<file path="src/rtl/ii_read_arbiter.sv">
// Round-robin arbiter sharing the integral-image BRAM read port among N_REQ requesters.
// Optional out-of-range address trapping is enabled with `define II_ARB_BOUND_CHECK_EN.
module ii_read_arbiter #(
  parameter int N_REQ    = 4,
  parameter int ADDR_W   = 15,
  parameter int DATA_W   = 32,
  parameter int RD_LAT   = 1,
  parameter int MAX_ADDR = 19199
) (
  input  logic                      i_clk,
  input  logic                      i_rst_n,
  input  logic                      i_frame_valid,
  input  logic [N_REQ-1:0]          i_req_valid,
  input  logic [N_REQ*ADDR_W-1:0]   i_req_addr,
  output logic [N_REQ-1:0]          o_req_ready,
  output logic [ADDR_W-1:0]         o_bram_addr,
  output logic                      o_bram_en,
  input  logic [DATA_W-1:0]         i_bram_dout,
  output logic [N_REQ-1:0]          o_rsp_valid,
  output logic [DATA_W-1:0]         o_rsp_data,
  output logic                      o_rsp_err
);

  localparam int PTR_W = (N_REQ > 1) ? $clog2(N_REQ) : 1;

  if (N_REQ < 2 || N_REQ > 8 || RD_LAT < 1 || RD_LAT > 2 ||
      MAX_ADDR >= (1 << ADDR_W)) begin : g_bad_param
    $error("ii_read_arbiter: unsupported parameter set");
  end

  logic [ADDR_W-1:0] w_addr_arr [N_REQ];

  for (genvar g = 0; g < N_REQ; g++) begin : g_unpack
    assign w_addr_arr[g] = i_req_addr[g*ADDR_W +: ADDR_W];
  end

  logic [PTR_W-1:0]  r_last;
  logic [ADDR_W-1:0] r_addr_hold;
  logic [N_REQ-1:0]  r_tag [RD_LAT];

  logic [N_REQ-1:0]  w_grant;
  logic [PTR_W-1:0]  w_grant_idx;
  logic [ADDR_W-1:0] w_grant_addr;
  logic              w_grant_any;
  logic [PTR_W-1:0]  w_idx;
  int                w_sum;

  // Search starts one past the last winner so a held requester yields to any waiter.
  // Reset and a missing frame both suppress the grant so nothing leaks out while idle.
  always_comb begin
    w_grant      = '0;
    w_grant_idx  = r_last;
    w_grant_addr = r_addr_hold;
    w_grant_any  = 1'b0;
    w_sum        = 0;
    w_idx        = '0;
    for (int k = 1; k <= N_REQ; k++) begin
      w_sum = int'(r_last) + k;
      if (w_sum >= N_REQ) begin
        w_sum = w_sum - N_REQ;
      end
      w_idx = w_sum[PTR_W-1:0];
      if (!w_grant_any && i_req_valid[w_idx]) begin
        w_grant_any  = 1'b1;
        w_grant_idx  = w_idx;
        w_grant_addr = w_addr_arr[w_idx];
      end
    end
    if (!(i_frame_valid && i_rst_n)) begin
      w_grant_any  = 1'b0;
      w_grant_idx  = r_last;
      w_grant_addr = r_addr_hold;
    end
    if (w_grant_any) begin
      w_grant[w_grant_idx] = 1'b1;
    end
  end

  assign o_req_ready = w_grant;
  assign o_bram_addr = w_grant_addr;

  always_ff @(posedge i_clk or negedge i_rst_n) begin
    if (!i_rst_n) begin
      r_last      <= PTR_W'(N_REQ - 1);
      r_addr_hold <= '0;
      for (int s = 0; s < RD_LAT; s++) begin
        r_tag[s] <= '0;
      end
    end else begin
      if (w_grant_any) begin
        r_last      <= w_grant_idx;
        r_addr_hold <= w_grant_addr;
      end
      r_tag[0] <= w_grant;
      for (int s = 1; s < RD_LAT; s++) begin
        r_tag[s] <= r_tag[s-1];
      end
    end
  end

  assign o_rsp_valid = r_tag[RD_LAT-1];

`ifdef II_ARB_BOUND_CHECK_EN
  localparam logic [ADDR_W-1:0] LP_MAX_ADDR = ADDR_W'(MAX_ADDR);

  logic              w_oob;
  logic [RD_LAT-1:0] r_err;

  // Out-of-range requests are consumed but never reach the BRAM; the error rides the tag pipe.
  assign w_oob     = w_grant_any && (w_grant_addr > LP_MAX_ADDR);
  assign o_bram_en = w_grant_any && !w_oob;

  always_ff @(posedge i_clk or negedge i_rst_n) begin
    if (!i_rst_n) begin
      r_err <= '0;
    end else begin
      r_err[0] <= w_oob;
      for (int s = 1; s < RD_LAT; s++) begin
        r_err[s] <= r_err[s-1];
      end
    end
  end

  assign o_rsp_err  = r_err[RD_LAT-1];
  assign o_rsp_data = r_err[RD_LAT-1] ? '0 : i_bram_dout;
`else
  assign o_bram_en  = w_grant_any;
  assign o_rsp_err  = 1'b0;
  assign o_rsp_data = i_bram_dout;
`endif

endmodule

</file>
<file path="config.mk">
export PLATFORM = asap7
export DESIGN_NAME = ii_read_arbiter
export DESIGN_NICKNAME = d
export VERILOG_FILES = /design/src/rtl/ii_read_arbiter.sv
export SDC_FILE = /design/constraint.sdc
export NUM_CORES = 1
export LEC_CHECK = 0
export BUFFER_PORTS_ARGS = -buffer_cell BUFx2_ASAP7_75t_R
export CORE_ASPECT_RATIO = 1.25
export CORE_MARGIN = 2
export CORE_UTILIZATION = 53
export CORNER = TC
export DETAILED_ROUTE_END_ITERATION = 7
export PLACE_DENSITY_LB_ADDON = 0.1
export SYNTH_ARGS = -nofsm -noshare
export SYNTH_HDL_FRONTEND = slang
export SYNTH_SLANG_ARGS = --single-unit
</file>
<file path="constraint.sdc">
# times in ps, capacitances in fF
create_clock -name i_clk -period 740 [get_ports i_clk]
set_input_delay 222 -clock i_clk [delete_from_list [all_inputs] [get_ports i_clk]]
set_output_delay 222 -clock i_clk [all_outputs]
set_load 1 [all_outputs]
</file>
## Yosys cells after proc, flatten, opt, wreduce, memory -nomap -nowiden

Index checks and enable logic that the tools add are counted.

- Add/subtract/negate cells: 8
- Multiply operators: 0
- Divide/modulo/power cells: 0
- $lt $le $gt $ge: 14
- Equality and inequality tests: 0
- Shifts and indexed selects: 0
- Mux-type cells: 42
- Bitwise logic cells: 4
- Reduce and logical (&&, ||, !) cells: 8

Operator list:

| operator | count |
|---|---|
| $mux W15 | 13 |
| $bmux W15 S2 | 4 |
| $ge A3 B3 Y1 const B | 7 |
| $mux W2 | 9 |
| $lt A2 B3 Y1 const B | 5 |
| $not A2 Y3 | 4 |
| $mux W1 | 10 |
| $bmux W1 S2 | 4 |
| $sub A2 B1 Y2 const B | 4 |
| $add A2 B2 Y3 const B | 2 |
| $logic_and A1 B1 Y1 | 5 |
| $add A2 B3 Y4 const B | 1 |
| $ge A4 B3 Y1 const B | 1 |
| $mux W4 | 1 |
| $add A2 B1 Y3 const B | 1 |
| $logic_not A1 Y1 | 3 |
| $demux W1 S2 | 1 |
| $ge A2 B1 Y1 const B | 1 |

- Bits in registers: 21
- Bits in latches: 0
- Bits in writable memories: 0
- ROM bits: 0
- Input bits: 99
- Output and inout port bits: 57
- Logic and storage cells: 79
- Memories: 0

## Logic depth before layout (Yosys ltp)

Gate-level depths: netlist of run 1.

- Word-level depth: 21
- Depth in mapped cells: 9
- Gate-level depth less buffers: 6

## Worst setup path before layout of run 1

No wires, ideal clock.

- Path type: input -> output
- From: in i_req_valid[1]
- To: out o_bram_addr[12]
- Arrival: 456.6 ps
- Data required time: 518.0 ps
- Slack: 61.4 ps
- Cell stages on the path: 9
- Path buffers: 3
- Cells stage by stage: BUFx3 -> OR3x1 -> OA211x2 -> AO21x1 -> BUFx4f -> BUFx4f -> OAI21x1 -> OA31x2 -> AO221x1

- Word-level cells in the longest chain between the ends: 13
- Elaborated cells between the ends (all ways): 22
- Those cells by class: mux: 16; reduce/logical: 6

RTL lines:

| what | RTL line | text |
|---|---|---|
| start: declaration | 13 | `input logic [N_REQ-1:0] i_req_valid,` |
| $bmux W1 S2 | 63 | `if (!w_grant_any && i_req_valid[w_idx]) begin` |
| $mux W1 (not written as such) | 63 |  |
| $mux W1 | 63 |  |
| $logic_not A1 Y1 | 63 |  |
| $logic_and A1 B1 Y1 | 63 |  |
| $mux W1 | 63 |  |
| $logic_not A1 Y1 | 63 |  |
| $logic_and A1 B1 Y1 | 63 |  |
| $mux W1 | 63 |  |
| $logic_not A1 Y1 | 63 |  |
| $logic_and A1 B1 Y1 | 63 |  |
| $mux W15 * | 63 |  |
| $mux W15 * | 69 | `if (!(i_frame_valid && i_rst_n)) begin` |
| end: declaration | 16 | `output logic [ADDR_W-1:0] o_bram_addr,` |

Mark *: on every way between the ends. The rest lies on a longest branch, timed or not. The select of a mux whose other input is x is not followed.

## Worst setup path after layout of run 1

- From: in i_req_valid[0]
- To: out o_bram_addr[0]

The elaborated chain is that of the path after synthesis.

==> results of run 1 <==
-- layout by cell type, fill, tap and decap left out, drive strengths merged --
| cell | instances |
|---|---|
| NOR3 | 2 |
| BUF | 107 |
| AND5 | 4 |
| AO221 | 14 |
| AND4 | 5 |
| OA22 | 8 |
| OR4 | 1 |
| NOR2 | 23 |
| NAND2 | 37 |
| INV | 25 |
| TIELO | 1 |
| TIEHI | 21 |
| AO33 | 8 |
| AO32 | 4 |
| OA211 | 31 |
| OA31 | 7 |
| AND3 | 19 |
| AND2 | 47 |
| OR3 | 45 |
| OR2 | 43 |
| DFFASRHQN | 21 |
| AO21 | 53 |
| OA21 | 15 |
| AOI21 | 17 |
| OR5 | 1 |
| OAI21 | 21 |
-- power groups by stage --
stage               registers [uW]  logic (uW)  clock network [uW]
CTS                           65.5         362                23.8
global placement              66.4         357                   0
finish                        65.6         363                23.7
floorplan                     61.5         332                   0
global route                  66.5         379                25.0
detailed placement            65.4         362                   0
-- stage by stage --
stage               cells  instance area [um2]  util [%]  hold slack [ps]
global route          664                 61.8      59.4             87.6
detailed placement    660                 61.3      58.9             84.9
global placement      660                 61.3      58.9             84.9
finish                664                 61.8      59.4             85.1
floorplan             556                 57.8         -             81.6
CTS                   664                 61.8      59.4             85.3
-- registers in the layout, summed over array words and instances, names as in the netlist --
register and cells:
o_rsp_valid 4, r_last 2, r_addr_hold 15
-- metal layers --
metal  wire length, um  vias to the layer above
M1                   -                     1940
M2                 539                     2679
M3                 648                      370
M4                 159                      111
M5                 103                       20
M6                   4                        0
M7                   0                        -
-- worst max-delay path, delay by kind of cell --
| kind | cells | cell delay [ps] |
|---|---|---|
| buffers and inverters | 3 | 80 |
| and+or+nand+nor | 2 | 66 |
| AOI/OAI and AO/OA | 4 | 125 |
-- worst paths after layout --
path	depth (start not counted)	slack, ps	endpoint
setup / recovery	9	17	o_bram_addr[0]
hold reg to reg	2	85	r_addr_hold[8]
min in group asynchronous	2	187	r_addr_hold[2]
hold / removal	2	85	r_addr_hold[8]
setup reg to reg	8	365	r_addr_hold[0]
max in group asynchronous	2	509	r_last[0]
-- cell families (layout without fill, tap and decap cells) --
kind of cell           count (synthesis)  in the layout  synth area share (%)
AOI/OAI and AO/OA                    178            178                  36.2
buffers and inverters                108            132                  14.0
DFF                                   21             21                  14.0
other                                  2             22                 0.154
and+or+nand+nor                      227            227                  35.7
-- cell type report --
type                    count  area, um2  area share [%]
well taps                  84       2.45            3.96
flip-flops and latches     21       7.96            12.9
multi-input cells         405       40.9            66.1
repair buffers            103       7.93            12.8
inverters                  25       1.12            1.82
clock buffers               4      0.510           0.825
tie cells                  22      0.962            1.56
==> impl_metrics.toml, run 1 <==
[run_status]
status = "completed"

[global_routing]
grt_pass1_vias = 4541
overflow = 0
m3_usage_pct = 15.0
grt_pass1_wl_um = 2260
grt_busiest_layer = "M2"
grtUsageTotal_pct = 8.06
use_m2_pct = 18.2
grt_max_degree = 51
grtUsagem4_pct = 2.36

[pwr]
p_int_uw = 243
clkPwrFrac_pct = 5.2
ir_drop_mv = 2.65
power_leakage_uw = 0.0475
power.total_uw = 453
power.share.sequential_pct = 14.5
power_switching_uw = 210
pwr_density_cell_nw_per_um2 = 7320
switching_share_pct = 46.4
combinationalPowerShare_pct = 80.3

[clocking]
cts_buffers = 3
cts_buffer_depth = 2
hold_buffers = 0
htree_levels = 1
clockRootBuffer = "BUFx4"
clk_pin_slew_worst_paths_ps = 24
cts_tree = "built"
cts_setup_buffers = 0
cts.repair.resized = 0
clock_latency_ps = 53
cts.sinks = 21

[floorplanning]
fp-row-count = 42
start_util_pct = 54.6
io_pins = 156
core-area_um2 = 104
fp.dieW_um = 13.3
die_y_um = 15.6
die-area_um2 = 207

[timing]
fin_crit_ps = 723
slew_viol_final = 0
setup_slack_ps = 16.5
max-slew-margin-rel_pct = 57.1
fin_crit_sh_pct = 97.8
finalSetupViolCount = 0
max_slew.worst_pin.slew_ps = 137
max_freq_ghz = 1.38
finalSetupTns_ps = 0
fin_skew_ps = 2.33
rsz0062_at_grt = "false"
hold_violations = 0

[finish]
fin_nets = 680
fillers = 641
num_antenna_cells = 0
drive_above_1_share_pct = 46.9
syn_to_final_growth_pct = 8.69

[route]
wirelength_um = 1460
firstDrtPassIters = 4
wire_per_inst_um = 2.19
vias_per_cell = 7.71
drtIter0Drc = 224
via_count = 5120
drc = 0
ant_nets = 0

[synth]
syn_area_um2 = 56.9
synth_ff_type = "DFFASRHQNx1"
synth_top_cell_by_area = "DFFASRHQNx1"
synthArstFlopShare_pct = 100
synth_top_area_share_pct = 14.0
synth.most_common_cell = "BUFx2"
ys_warn_count = 1
synthTopCellsByArea = "DFFASRHQNx1, BUFx2, AO21x1"
synth.yosys.seq_area_share_pct = 14.0
yosysUniqueCellTypes = 33
ys_ff_latch = 21
synthTopCellsByCount = "BUFx2, AO21x1, AND2x2"
syn_inst = 536
syn_area_per_cell_um2 = 0.106

[place]
dpl.hpwl_um = 1150
port_buffers = 90
gp_congestion = 0.611
place_ws_ps = 22.5

[critical_path]
cp.required_ps = 518
cp_cell_sequence = "BUFx2, OR2x2, OR3x1, AO32x1, BUFx6f, AO21x1, OA31x2, AO221x1, BUFx2"
critical_path_class = "in -> out"
critical_path.max_fanout = 22
critPathLaunchType = "input port"
r2r_start = "r_last[1]"
worstSetupEndpointType = "primary output"
cp_slowest_cell = "AO32x1"
cpMostUsedCell = "BUFx2"
cp_slowest_stage_delay_ps = 38
crit_arrival_ps = 501
startpoint = "i_req_valid[0]"

[run]
cap_violations = 0

[worst_hold_path]
hp-class = "reg -> reg"
hold_start = "r_addr_hold[8]"
Power figures use the tool's default switching activity.
==> run 2: changes to the inputs <==
- CAP_MARGIN: default -> 20
- CORE_ASPECT_RATIO: 1.25 -> default
- MAX_ROUTING_LAYER: default -> M5
==> run 2 against run 1 <==
Net effect:
- final area down 0.75%
- critical endpoint is now o_bram_addr[11]
- clock skew up 3.8 ps
- largest power group unchanged
- largest cell class unchanged
- worst hold slack worse by 2.0 ps
- critical path type unchanged
- non-clock buffer count down 1
- sequential share of layout area up 0.098 points
==> impl_metrics.toml, run 2 (same netlist as run 1, synthesis figures left out) <==
[run_status]
status = "completed"

[timing]
hold_violations = 0
fin_crit_sh_pct = 97.4
fin_skew_ps = 6.11
rsz0062_at_grt = "false"
finalSetupViolCount = 0
max_freq_ghz = 1.39
max-slew-margin-rel_pct = 46.4
fin_crit_ps = 721
slew_viol_final = 0
max_slew.worst_pin.slew_ps = 171
finalSetupTns_ps = 0

[worst_hold_path]
hp-class = "reg -> reg"
whs_path_depth = 2
hold_start = "r_addr_hold[2]"

[critical_path]
r2r_start = "r_last[1]"
rrSetupSlack_ps = 324
crit_arrival_ps = 499
worstSetupEndpointType = "primary output"
cp.required_ps = 518
rr_worst_depth = 7
startpoint = "i_req_valid[3]"
critical_path_class = "in -> out"
critPathLaunchType = "input port"
critical_path.max_fanout = 12

[route]
ant_nets = 0
firstDrtPassIters = 4
via_count = 5068
routed-wl-m4_um = 194
drc = 0
wire_per_inst_um = 2.27
wl_m2_um = 552
vias_per_cell = 7.76
wirelength_um = 1480
wl_m3_um = 606
drtIter0Drc = 279

[place]
dpl.hpwl_um = 1160
gp_congestion = 0.670
port_buffers = 90

[global_routing]
grt_pass1_vias = 4440
overflow = 0
grt_pass1_wl_um = 2280
grtUsageTotal_pct = 10.7
grt_max_degree = 100

[pwr]
power.share.sequential_pct = 13.9
power_switching_uw = 208
combinationalPowerShare_pct = 81.6
pwr_density_cell_nw_per_um2 = 7290
power.total_uw = 447
power_leakage_uw = 0.0473
clkPwrFrac_pct = 4.5
switching_share_pct = 46.4
ir_drop_mv = 2.97
p_int_uw = 240

[floorplanning]
start_util_pct = 55.5
io_pins = 156
fp.dieW_um = 14.4
core-area_um2 = 102
die_y_um = 14.4
die-area_um2 = 206
fp-row-count = 37

[finish]
multiInputGateArea_um2 = 40.9
top_register = "r_addr_hold"
regArea_um2 = 7.96
fin_nets = 679
num_antenna_cells = 0
mostFrequentLayoutCells = "BUFx2, AO21x1, AND2x2, OR3x1, OR2x2"
largest_reg_flops = 15
syn_to_final_growth_pct = 7.87
drive_above_1_share_pct = 46.8
fillers = 623
final_common_cell = "BUFx2"

[clocking]
cts.repair.resized = 0
cts_buffer_depth = 2
htree_levels = 1
clock_latency_ps = 48
cts_tree = "built"
cts_setup_buffers = 0
hold_buffers = 0
cts_buffers = 3
clockRootBuffer = "BUFx2"
cts.sinks = 21
clk_pin_slew_worst_paths_ps = 39

[run]
cap_violations = 0
==> run 2: cell count changes in the layout (fill, tap and decap cells not counted), sizes merged <==
cell	change
BUF	-1
==> run 2: path summary, 6_finish.rpt <==
kind / end
max reg2reg: o_rsp_valid[1]
min in group asynchronous: r_addr_hold[2]
min: r_addr_hold[2]
min reg2reg: r_addr_hold[2]
max: o_bram_addr[11]
max in group asynchronous: r_last[1]
==> run 2: metrics by stage <==
step                      cell area (um2)  hold WS [ps]  utilization (%)  setup WS [ps]  instances
after floorplan                      57.8          81.6                -           61.4        556
after global placement               60.9          84.3             59.4           22.8        649
after detailed placement             60.9          84.1             59.4           21.2        649
after CTS                            61.4          82.8             59.9           20.8        653
after global routing                 61.4          85.5             59.9           10.1        653
final                                61.4          83.1             59.9           19.1        653
==> run 2: power groups by stage <==
stage                     combinational (uW)  clock (uW)  sequential (uW)
after floorplan                          332           0             61.5
after global placement                   359           0             63.3
after detailed placement                 364           0             62.9
after CTS                                364        20.5             62.2
after global routing                     382        21.6             63.2
final                                    365        20.2             62.2
==> run 2: layer usage <==
metal	GRT usage, %	share of wire, %	vias up
M1	-	-	1938
M2	19.6	37	2643
M3	13.4	41	359
M4	3.26	13	128
M5	4.47	8.8	0
M6	-	0	0
M7	-	0	-
==> run 2: worst max-delay path: stages <==
cell and delay (ps):
BUFx2 25, INVx1 21, AND4x1 22, OR4x2 65, AO33x2 55, OA211x2 34
OR3x1 30, BUFx2 20
==> run 2: area by class of cell <==
cell class,count,area share (%)
multi-input combinational,405,66.6
inverter,25,1.83
clock buffer,4,0.689
tie,22,1.57
tap,74,3.52
timing repair buffer,102,12.8
sequential,21,13.0
==> run 3: changes to the inputs <==
- CELL_PAD_IN_SITES_DETAIL_PLACEMENT: default -> 0
- CELL_PAD_IN_SITES_GLOBAL_PLACEMENT: default -> 1
- CORE_ASPECT_RATIO: default -> 0.6
- CORE_UTILIZATION: 53 -> 39
==> run 3 against run 2 <==
Net effect:
- final cell count shrank 0.31%
- final area grew 0.45%
- global-route usage fell by 1.1 points
- die area up 27%
- sequential power up 5.0%
- critical path type unchanged
==> impl_metrics.toml, run 3 (same netlist as run 1, synthesis figures left out) <==
[run_status]
status = "completed"

[finish]
syn_to_final_growth_pct = 8.36
fin_nets = 683
fillers = 796
mostFrequentLayoutCells = "BUFx2, AO21x1, AND2x2, OR3x1, OR2x2"
top_register = "r_addr_hold"
drive_above_1_share_pct = 47.3
num_antenna_cells = 0
largest_reg_flops = 15
final_common_cell = "BUFx2"

[clocking]
cts_buffer_depth = 2
clock_latency_ps = 53
clk_pin_slew_worst_paths_ps = 26
clockRootBuffer = "BUFx4"
cts.repair.resized = 0
htree_levels = 1
cts.sinks = 21
cts_tree = "built"
cts_buffers = 3
cts_setup_buffers = 0
hold_buffers = 0

[critical_path]
critPathLaunchType = "input port"
critical_path_class = "in -> out"
critical_path.max_fanout = 10
cp.required_ps = 518
crit_arrival_ps = 507
rrSetupSlack_ps = 333
worstSetupEndpointType = "primary output"

[floorplanning]
die-area_um2 = 262
core-area_um2 = 142
fp.dieW_um = 19.6
io_pins = 156
start_util_pct = 40.0
die_y_um = 13.4
fp-row-count = 34

[timing]
max_slew.worst_pin.slew_ps = 192
fin_crit_ps = 729
rsz0062_at_grt = "false"
max-slew-margin-rel_pct = 40.2
setup_slack_ps = 10.7
slew_viol_final = 0
finalSetupTns_ps = 0
fin_skew_ps = 2.48
fin_crit_sh_pct = 98.6
max_freq_ghz = 1.37
hold_violations = 0
finalSetupViolCount = 0

[place]
port_buffers = 90
place_ws_ps = 10.7
dpl.hpwl_um = 1350
gp_congestion = 0.636

[global_routing]
grt_pass1_wl_um = 2500
grt_pass1_vias = 4508
grtUsageTotal_pct = 9.62
overflow = 0
grt_max_degree = 95

[route]
ant_nets = 0
wire_per_inst_um = 2.60
drtIter0Drc = 206
vias_per_cell = 8.01
firstDrtPassIters = 4
via_count = 5216
wirelength_um = 1690
drc = 0

[pwr]
pwr_density_cell_nw_per_um2 = 7530
power_leakage_uw = 0.0480
ir_drop_mv = 2.00

[worst_hold_path]
hp-class = "reg -> reg"

[run]
cap_violations = 0
[run 3: cell count changes in the layout (fill, tap and decap cells not counted), sizes merged]
cell and change:
BUF +4
[run 3: area by class of cell]
type                       instances  area [um2]  area share (%)
tap                               68        1.98            3.22
clock buffer                       4       0.510           0.828
tie                               22       0.962            1.56
sequential                        21        7.96            12.9
inverter                          25        1.12            1.82
timing repair buffer             106        8.19            13.3
multi-input combinational        405        40.9            66.4
[run 3: worst max-delay path, stage by stage]
cell and delay (ps):
BUFx2 27, OR3x1 38, OA211x2 38, AO21x1 54
BUFx3 43, OAI21x1 15, OA211x2 31, OR3x1 17
BUFx2 18
[run 3: final timing paths]
kind | start | to | depth (start not counted)
worst max-delay path | i_req_valid[0] | o_bram_addr[3] | 9
worst min-delay path | r_addr_hold[14] | r_addr_hold[14] | 2
worst max register to register | r_last[1] | o_rsp_valid[3] | 7
worst min register to register | r_addr_hold[14] | r_addr_hold[14] | 2
max in group asynchronous | i_rst_n | r_last[0] | 2
min in group asynchronous | i_rst_n | o_rsp_valid[0] | 2
[run 3: metrics by stage]
| step | instances | hold slack, ps | utilization, % | instance area [um2] | power (uW) |
|---|---|---|---|---|---|
| CTS | 651 | 85.1 | 43.3 | 61.6 | 464 |
| global route | 651 | 87.2 | 43.3 | 61.6 | 485 |
| detailed placement | 647 | 84.8 | 42.9 | 61.1 | 439 |
| global placement | 647 | 85.1 | 42.9 | 61.1 | 438 |
| floorplan | 556 | 81.6 | - | 57.8 | 393 |
| finish | 651 | 84.8 | 43.3 | 61.6 | 464 |
[run 3: power by group]
group          internal (uW)  leakage, uW  total (uW)  switching [uW]
registers               50.2      0.00352        65.3            15.1
logic                    182       0.0438         375             192
clock network           13.0     0.000665        24.2            11.2
total                    246       0.0480         464             218
[run 3: metal layers]
layer  share of wire (%)  vias up  wire, um  global-route usage (%)
M4                    14      105       230                    3.27
M3                    36      396       603                    11.0
M7                     0        -         0                       -
M1                     -     1946         -                       -
M2                    46     2769       773                    20.0
M6                     0        0         0                       -
M5                   4.9        0        83                    2.15
